<file path="src/rtl/pipe_ctrl_pkg.sv">
// Shared types and constants for the pipeline sequencing controller.
//   state_t     : controller FSM states (3-bit encoding)
//   FWD_*       : operand forwarding select encodings
//   X0          : architectural zero register address
//   fwd_select  : forwarding select for one source operand (EX beats WB)
package pipe_ctrl_pkg;

  typedef enum logic [2:0] {
    ST_RUN        = 3'd0,
    ST_LOAD_STALL = 3'd1,
    ST_REDIRECT   = 3'd2,
    ST_MEM_WAIT   = 3'd3,
    ST_HALT       = 3'd4
  } state_t;

  localparam logic [1:0] FWD_RF = 2'b00;
  localparam logic [1:0] FWD_EX = 2'b01;
  localparam logic [1:0] FWD_WB = 2'b10;

  localparam logic [4:0] X0 = 5'd0;

  // Width of the memory-wait timeout counter (covers MEM_TIMEOUT up to 65535).
  localparam int unsigned TMO_W = 16;

  // A load in EX has no result yet, so it never forwards from EX.
  function automatic logic [1:0] fwd_select(
    input logic [4:0] rs,
    input logic [4:0] rd_ex,
    input logic       wr_ex,
    input logic       ld_ex,
    input logic [4:0] rd_wb,
    input logic       wr_wb
  );
    if (wr_ex && (rd_ex != X0) && (rd_ex == rs) && !ld_ex)
      return FWD_EX;
    else if (wr_wb && (rd_wb != X0) && (rd_wb == rs))
      return FWD_WB;
    else
      return FWD_RF;
  endfunction

endpackage

</file>
<file path="src/rtl/hazard_fwd_unit.sv">
// Stateless hazard detection and operand forwarding.
//   rs1_ID/rs2_ID, use_rs1_ID/use_rs2_ID : ID source operands and their use flags
//   rd_EX, WrEn_RF_EX, is_load_EX        : EX destination, write enable, load flag
//   rd_WB, WrEn_RF_WB                    : WB destination and write enable
//   fwd_a_sel/fwd_b_sel                  : operand source selects (RF / EX / WB)
//   load_use                             : ID consumes the result of the load in EX
module hazard_fwd_unit
  import pipe_ctrl_pkg::*;
(
  input  logic [4:0] rs1_ID,
  input  logic [4:0] rs2_ID,
  input  logic       use_rs1_ID,
  input  logic       use_rs2_ID,
  input  logic [4:0] rd_EX,
  input  logic       WrEn_RF_EX,
  input  logic       is_load_EX,
  input  logic [4:0] rd_WB,
  input  logic       WrEn_RF_WB,
  output logic [1:0] fwd_a_sel,
  output logic [1:0] fwd_b_sel,
  output logic       load_use
);

  always_comb begin
    fwd_a_sel = fwd_select(rs1_ID, rd_EX, WrEn_RF_EX, is_load_EX, rd_WB, WrEn_RF_WB);
    fwd_b_sel = fwd_select(rs2_ID, rd_EX, WrEn_RF_EX, is_load_EX, rd_WB, WrEn_RF_WB);
  end

  always_comb begin
    load_use = is_load_EX && WrEn_RF_EX && (rd_EX != X0) &&
               ((use_rs1_ID && (rd_EX == rs1_ID)) ||
                (use_rs2_ID && (rd_EX == rs2_ID)));
  end

endmodule

</file>
<file path="src/rtl/pipeline_hazard_ctrl.sv">
// Sequencing controller for the ID/EX/WB pipeline register banks and the PC.
// Drives bank enables and bubble flushes, forwarding selects, and handles
// load-use stalls, EX redirects, data-memory waits with timeout and halt.
//   clk, rst_n                          : clock, synchronous active-low reset
//   rs*/use_rs*_ID                      : ID operand addresses and use flags
//   rd_EX, WrEn_RF_EX, is_load_EX       : EX destination info
//   rd_WB, WrEn_RF_WB                   : WB destination info
//   PC_Mux_EX                           : EX redirect (taken branch/jump)
//   dm_req_EX, dm_ack                   : data memory request / completion
//   halt_req_EX                         : tohost write with nonzero data
//   pc_en, ifid_en, idex_en, exwb_en    : register bank enables
//   ifid_flush, idex_flush, exwb_flush  : load a bubble into the bank
//   fwd_a_sel, fwd_b_sel                : 00 RF, 01 EX result, 10 WB result
//   halted, mem_err                     : halt status, sticky memory timeout
//   stall_cycles                        : saturating count of PC-stalled cycles
module pipeline_hazard_ctrl
  import pipe_ctrl_pkg::*;
#(
  parameter int unsigned REDIRECT_BUBBLES = 2,
  parameter int unsigned MEM_TIMEOUT      = 255,
  parameter int unsigned CNT_W            = 16
) (
  input  logic             clk,
  input  logic             rst_n,
  input  logic [4:0]       rs1_ID,
  input  logic [4:0]       rs2_ID,
  input  logic             use_rs1_ID,
  input  logic             use_rs2_ID,
  input  logic [4:0]       rd_EX,
  input  logic             WrEn_RF_EX,
  input  logic             is_load_EX,
  input  logic [4:0]       rd_WB,
  input  logic             WrEn_RF_WB,
  input  logic             PC_Mux_EX,
  input  logic             dm_req_EX,
  input  logic             dm_ack,
  input  logic             halt_req_EX,
  output logic             pc_en,
  output logic             ifid_en,
  output logic             idex_en,
  output logic             exwb_en,
  output logic             ifid_flush,
  output logic             idex_flush,
  output logic             exwb_flush,
  output logic [1:0]       fwd_a_sel,
  output logic [1:0]       fwd_b_sel,
  output logic             halted,
  output logic             mem_err,
  output logic [CNT_W-1:0] stall_cycles
);

  localparam logic [2:0]     RCNT_INIT = 3'(REDIRECT_BUBBLES - 1);
  localparam logic [TMO_W:0] TMO_LIMIT = 17'(MEM_TIMEOUT);

  state_t           state, state_nxt;
  logic [2:0]       rcnt, rcnt_nxt;
  logic [TMO_W-1:0] tmo_cnt, tmo_nxt;
  logic [TMO_W:0]   tmo_inc;
  logic             err_nxt;
  logic             run_eval;
  logic             in_redirect;
  logic [1:0]       sel_a, sel_b;
  logic             load_use;

  hazard_fwd_unit u_hazard_fwd_unit (
    .rs1_ID     (rs1_ID),
    .rs2_ID     (rs2_ID),
    .use_rs1_ID (use_rs1_ID),
    .use_rs2_ID (use_rs2_ID),
    .rd_EX      (rd_EX),
    .WrEn_RF_EX (WrEn_RF_EX),
    .is_load_EX (is_load_EX),
    .rd_WB      (rd_WB),
    .WrEn_RF_WB (WrEn_RF_WB),
    .fwd_a_sel  (sel_a),
    .fwd_b_sel  (sel_b),
    .load_use   (load_use)
  );

  assign fwd_a_sel = rst_n ? sel_a : FWD_RF;
  assign fwd_b_sel = rst_n ? sel_b : FWD_RF;

  assign tmo_inc = {1'b0, tmo_cnt} + 17'd1;

  // Control decode and next state. RUN, LOAD_STALL, REDIRECT and the MEM_WAIT
  // ack cycle share one priority evaluation; REDIRECT only adds the forced IF/ID
  // flush and ignores load-use, since its ID stage holds a squashed slot.
  always_comb begin
    pc_en       = 1'b1;
    ifid_en     = 1'b1;
    idex_en     = 1'b1;
    exwb_en     = 1'b1;
    ifid_flush  = 1'b0;
    idex_flush  = 1'b0;
    exwb_flush  = 1'b0;
    state_nxt   = state;
    rcnt_nxt    = rcnt;
    tmo_nxt     = tmo_cnt;
    err_nxt     = mem_err;
    run_eval    = 1'b0;
    in_redirect = (state == ST_REDIRECT);

    unique case (state)
      ST_RUN, ST_LOAD_STALL, ST_REDIRECT: run_eval = 1'b1;
      ST_MEM_WAIT: begin
        if (dm_ack) begin
          run_eval = 1'b1;
        end else begin
          pc_en   = 1'b0;
          ifid_en = 1'b0;
          idex_en = 1'b0;
          exwb_en = 1'b0;
          if (tmo_inc == TMO_LIMIT) begin
            state_nxt = ST_HALT;
            err_nxt   = 1'b1;
          end else begin
            tmo_nxt = tmo_inc[TMO_W-1:0];
          end
        end
      end
      ST_HALT: begin
        pc_en   = 1'b0;
        ifid_en = 1'b0;
        idex_en = 1'b0;
        exwb_en = 1'b0;
      end
      default: state_nxt = ST_RUN;
    endcase

    if (run_eval) begin
      state_nxt = ST_RUN;
      if (in_redirect && (rcnt != 3'd1)) begin
        state_nxt = ST_REDIRECT;
        rcnt_nxt  = rcnt - 3'd1;
      end

      // The entry cycle already counts as the first wait cycle.
      if ((state != ST_MEM_WAIT) && dm_req_EX && !dm_ack) begin
        pc_en   = 1'b0;
        ifid_en = 1'b0;
        idex_en = 1'b0;
        exwb_en = 1'b0;
        tmo_nxt = 16'd1;
        if (TMO_LIMIT == 17'd1) begin
          state_nxt = ST_HALT;
          err_nxt   = 1'b1;
        end else begin
          state_nxt = ST_MEM_WAIT;
        end
      end else if (halt_req_EX) begin
        pc_en      = 1'b0;
        ifid_en    = 1'b0;
        idex_en    = 1'b0;
        idex_flush = 1'b1;
        state_nxt  = ST_HALT;
      end else if (PC_Mux_EX) begin
        ifid_flush = 1'b1;
        idex_flush = 1'b1;
        if (REDIRECT_BUBBLES > 1) begin
          state_nxt = ST_REDIRECT;
          rcnt_nxt  = RCNT_INIT;
        end else begin
          state_nxt = ST_RUN;
        end
      end else if (load_use && !in_redirect) begin
        pc_en      = 1'b0;
        ifid_en    = 1'b0;
        idex_flush = 1'b1;
        state_nxt  = ST_LOAD_STALL;
      end

      if (in_redirect) ifid_flush = 1'b1;
    end

    if (!rst_n) begin
      pc_en      = 1'b0;
      ifid_en    = 1'b0;
      idex_en    = 1'b0;
      exwb_en    = 1'b0;
      ifid_flush = 1'b1;
      idex_flush = 1'b1;
      exwb_flush = 1'b1;
    end
  end

  always_ff @(posedge clk) begin
    if (!rst_n) begin
      state        <= ST_RUN;
      rcnt         <= '0;
      tmo_cnt      <= '0;
      mem_err      <= 1'b0;
      halted       <= 1'b0;
      stall_cycles <= '0;
    end else begin
      state   <= state_nxt;
      rcnt    <= rcnt_nxt;
      tmo_cnt <= tmo_nxt;
      mem_err <= err_nxt;
      halted  <= (state_nxt == ST_HALT);
      if (!pc_en && (state != ST_HALT) && (stall_cycles != '1))
        stall_cycles <= stall_cycles + CNT_W'(1);
    end
  end

endmodule

</file>
<file path="config.mk">
export PLATFORM = ihp-sg13g2
export DESIGN_NAME = pipeline_hazard_ctrl
export DESIGN_NICKNAME = d
export VERILOG_FILES = /design/src/rtl/pipe_ctrl_pkg.sv /design/src/rtl/hazard_fwd_unit.sv /design/src/rtl/pipeline_hazard_ctrl.sv
export SDC_FILE = /design/constraint.sdc
export NUM_CORES = 1
export LEC_CHECK = 0
export BUFFER_PORTS_ARGS = -buffer_cell sg13g2_buf_2
export CAP_MARGIN = 0
export CORE_ASPECT_RATIO = 0.75
export CORE_UTILIZATION = 50
export DETAILED_ROUTE_END_ITERATION = 6
export PLACE_DENSITY = 0.78
export SYNTH_ARGS = -nofsm -noshare
export SYNTH_HDL_FRONTEND = slang
export SYNTH_SLANG_ARGS = --single-unit
</file>
<file path="constraint.sdc">
create_clock -name clk -period 1.35 [get_ports clk]
set_input_delay 0.2025 -clock clk [delete_from_list [all_inputs] [get_ports clk]]
set_output_delay 0.2025 -clock clk [all_outputs]
set_load 0.1 [all_outputs]
</file>
Yosys cells after proc, flatten, opt, wreduce, memory -nomap -nowiden:

Index checks and enable logic that the tools add are counted.

* output and inout bits: 29
* word-level logic and storage cells: 107
* bits in registers: 40
* bits of input ports: 31

* eq/ne operators: 14
* multiplexer cells: 53
* add/subtract/negate cells: 3
* reductions and logical operators: 30
* bitwise gates (word level): 1

Operators by type and width (number)
* $mux W16: 5
* $mux W3: 11
* $mux W1: 27
* $eq A5 B5 Y1: 4
* $logic_and A1 B1 Y1: 19
* $add A16 B1 Y17 const B: 1
* $eq A17 B8 Y1 const B: 1
* $add A16 B1 Y16 const B: 1
* $ne A16 B16 Y1 const B: 1
* $mux W2: 7
* $reduce_bool A5 Y1: 2
* $eq A3 B2 Y1 const B: 2
* $eq A3 B3 Y1 const B: 2
* $pmux W3 S2: 1
* $logic_not A1 Y1: 4
* $pmux W1 S2: 2
* $reduce_or A4 Y1: 1
* $eq A3 B1 Y1 const B: 1
* $logic_not A3 Y1: 1
* $ne A3 B1 Y1 const B: 1
* $ne A3 B2 Y1 const B: 1
* $ne A3 B3 Y1 const B: 1
* $reduce_and A3 Y1: 1
* $reduce_or A3 Y1: 1
* 3 further kinds: 3

Logic depth before layout (Yosys ltp):

* word-level depth: 14
* depth in mapped cells: 9
* gate-level depth less buffers: 6

Modules after synthesis:

Synthesis repeated with hierarchy kept, for this count alone.

* cells, all modules: 295
* area, all modules: 4496.0 um^2

Modules (own cells, without submodules)
* pipeline_hazard_ctrl: area an instance 3980.8 um^2, cells each 255, sequential area each 1910.6 um^2, instances 1
* hazard_fwd_unit: area an instance 515.3 um^2, cells each 40, sequential area each 0.0 um^2, instances 1

Worst setup path after synthesis:

Ideal clock, no wire load.

* path type: register to output
* start: register, netlist name halted
* end: output port pc_en
* cell stages (with the launch flop): 7
* arrival: 2770 ps
* data required time: 1148 ps
* setup slack: -1622 ps
* path buffers: 2
* cell sequence: dfrbpq_1 > buf_16 > or2_2 > o21ai_1 > nor3_1 > and2_1 > buf_1

RTL lines
* to (decl): RTL line pipeline_hazard_ctrl.sv:38 `output logic pc_en,`

Worst setup path after layout:

* start: register state[0]
* end: register tmo_cnt[15]

* cells in the longest elaborated chain, start to end: 5
* elaborated cells on any way between the ends: 12
* those cells by class: eq/ne (4); mux (4); reduce/logical (4)

Ends and longest elaborated chain
* from (decl): RTL line pipeline_hazard_ctrl.sv:55 `state_t state, state_nxt;`
* from (signal assigned): RTL line pipeline_hazard_ctrl.sv:195 `state <= state_nxt;`
* parallel branches: the longest is 4 deep, another holds $eq A3 B2 Y1
* $mux W16 (*): RTL line pipeline_hazard_ctrl.sv:130 `if (run_eval) begin`
* to (signal assigned): RTL line pipeline_hazard_ctrl.sv:197 `tmo_cnt <= tmo_nxt;`
* to (decl): RTL line pipeline_hazard_ctrl.sv:57 `logic [TMO_W-1:0] tmo_cnt, tmo_nxt;`

Every way passes the cells marked *.
A chain may end at the register's enable or synchronous reset.

==> impl_metrics.tcl <==
set metrics [dict create \
    antenna_found_initial 0 \
    floorplan.initialDensity 0.522 \
    antenna_cells 0 \
    worstPathRequired_ps 1460 \
    grt_max_degree 9 \
    synth_area_leaders "dfrbpq_1 (42%), xor2_1 (7.7%), nor2_1 (7.4%)" \
    slew_viol_final 0 \
    period_share 1.06 \
    cts_sinks 39 \
    final_common_cell "buf_2" \
    cts_max_path_buffers 2 \
    fin_crit_ps 1430 \
    drtPass1Iterations 4 \
    finalSetupViolCount 6 \
    fp.dieW_microns 145 \
    reg2reg_slack_ps -80 \
    fin_worst_skew_ps 6.84 \
    slowest_delay_ps 220 \
    tightest_slew_ps 222 \
    postSynthCellCount 304 \
    routedWlPerCell_microns 22.6 \
    netlist.area_leader.share 0.421 \
    yosysSeqAreaShare 0.421 \
    syn_area_per_cell_sq_um 14.9 \
    final_nets 493 \
    ctsHtreeMaxLevel 3 \
    fillers 378 \
    dr.first_iter.drc_count 227 \
    grt_pass1_vias 2430 \
    drt_wl_total_mm 10.5 \
    rsz0062_at_grt "yes" \
    drcViolationCount 0 \
    drv_fanout 0 \
    taps 0 \
    io_buffer_count 59 \
    path_class "reg2reg" \
    layout_common_cells "buf_2 (53), buf_1 (50), nor2_1 (41), tiehi (39), xor2_1 (24)" \
    end_kind "flop" \
    grt-ovfl-total 0 \
    fin_ws_ps -77.4 \
    core_sq_um 8690 \
    synth_top_cell_by_area "dfrbpq_1" \
    p_per_area_nw_per_um2 414 \
    vias 2653 \
    max_cap_violations 0 \
    holdBufCountCts 0 \
    cp.arrival_ps 1540 \
    p_clk_frac 0.209 \
    die-area_sq_um 17000 \
    die-height_microns 117 \
    dpl.hpwl_mm 7.47 \
    cts_tree "done" \
    cts-root-buf "buf_4" \
    holdWs_ps 201 \
    synth_area_sq_um 4540 \
    slowest_stage "dfrbpq_2" \
    crit_top_cell "buf_1" \
    yosysWarnings 1 \
    multiInputGateArea_sq_um 2510 \
    clk_latency_ps 220 \
    finalHoldViolations 0 \
    relSlewSlack 0.911 \
    fin_util 0.745 \
    fmax_ghz 0.701 \
    rows 21 \
    ir_worst_vdd_mv 4.51 \
    cp-start-kind "flop" \
    cts_buffers 9 \
    p_int_mw 2.11 \
    p_leak_nw 189 \
    status "complete, but fails checks" \
    worstHoldPathType "in2reg" \
    gp_congestion 0.490 \
    power_switching_share 0.213 \
    p_sw_mw 0.572 \
    seq_area_sq_um 1940 \
    final_layout_size_suffix_gt1_frac 0.275 \
    viasPerCell 5.69 \
    post-place-ws_ps -112 \
    p_comb_frac 0.190 \
    path_cells "buf_1 -> buf_1 -> and2_2 -> nand3_1 -> nor4_2 -> nand4_1 -> buf_2 -> o21ai_1 -> a21oi_1" \
    globalRouteTotalUtil 0.0772 \
    ys_types 33 \
    seqPwrFrac 0.601 \
    finalPower_mw 2.68 \
    grt_pass1_wl_mm 15.1 \
    ant_nets 0 \
    cp_max_fo 4 \
    violations "setup timing" \
    num_io_pins 60 \
    clkTransAtPathRegs_ps 50 \
    area_delta_synth_final_pct 42.8 \
    synth_seq_cells 39 \
]
## Yosys cell counts, drive strengths merged
cell and n:
inv 19, nor3 12, mux2 8, a22oi 3
nor2 47, nand3 21, nor2b 5, and4 2
and3 3, xor2 24, or2 2, xnor2 11
nand3b 1, nand2 18, nor4 5, a21o 8
dfrbpq 39, buf 11, a21oi 21, nand4 9
or3 2, and2 15, tiehi 1, o21ai 10
or4 2, nand2b 5
## worst paths after layout
path	start	end	cells past startpoint
setup / recovery	state[0]$_SDFF_PN0_	tmo_cnt[15]$_SDFF_PN0_	9
hold / removal	rst_n	rcnt[2]$_SDFFE_PN0P_	2
setup reg to reg	state[0]$_SDFF_PN0_	tmo_cnt[15]$_SDFF_PN0_	9
hold reg to reg	mem_err$_SDFFE_PN0P_	mem_err$_SDFFE_PN0P_	2
## layout make-up
type	count	area share
clock buffer	14	0.0258
clock inverter	1	0.000841
inverter	19	0.0163
multi-input combinational	234	0.387
sequential	39	0.300
tie	39	0.0437
timing repair buffer	120	0.227
## metal layers
layer   up-vias  GRT usage  wire length, microns
Metal5        -          0                    37
Metal4        3          0                   784
Metal3      114      0.119                  4290
Metal2     1203      0.201                  5420
Metal1     1333          -                     -
## worst max-delay path, delay by kind of cell, from the launching register on
| family | cells | cell delay [ps] |
|---|---|---|
| AND/OR/NAND/NOR | 4 | 610 |
| buffers and inverters | 3 | 290 |
| flip-flops | 1 | 220 |
| AO/OA/AOI/OAI | 2 | 180 |
## stage by stage
stage | cell area, sq um | cells | TNS [ps]
2_1_floorplan | 4960 | 342 | -1420
3_3_place_gp | 5820 | 430 | -882
3_5_place_dp | 5820 | 430 | -1350
4_1_cts | 6170 | 455 | -94.2
5_1_grt | 6480 | 466 | -1730
6_report | 6480 | 466 | -220
## flip-flops by register name, summed over array words and instances, names as in the netlist
| signal | flops |
|---|---|
| mem_err | 1 |
| state | 2 |
| tmo_cnt | 16 |
| stall_cycles | 16 |
| halted | 1 |
| rcnt | 3 |
## power by group through the flow
stage	clock, mW	sequential, mW	combinational [mW]
4_1_cts	0.580	1.61	0.432
6_report	0.561	1.61	0.510
2_1_floorplan	0	1.66	0.237
3_5_place_dp	0	1.63	0.407
5_1_grt	0.637	1.61	0.542
3_3_place_gp	0	1.63	0.399
## cell families (layout without fill, tap and decap cells)
group | Yosys count | in the layout | synth area share
AO/OA/AOI/OAI | 42 | 42 | 0.0916
XOR/XNOR | 35 | 35 | 0.112
other | 1 | 39 | 0.00160
buffers and inverters | 30 | 154 | 0.0496
multiplexers | 8 | 8 | 0.0320
flip-flops | 39 | 39 | 0.421
AND/OR/NAND/NOR | 149 | 149 | 0.292
## repair_timing
action / CTS / global route
pin swaps: 8 / 25
setup buffers: 11 / 13
resized for setup: 14 / 29
endpoints found under the setup margin: 3 / 33
Power figures use the tool's default switching activity.
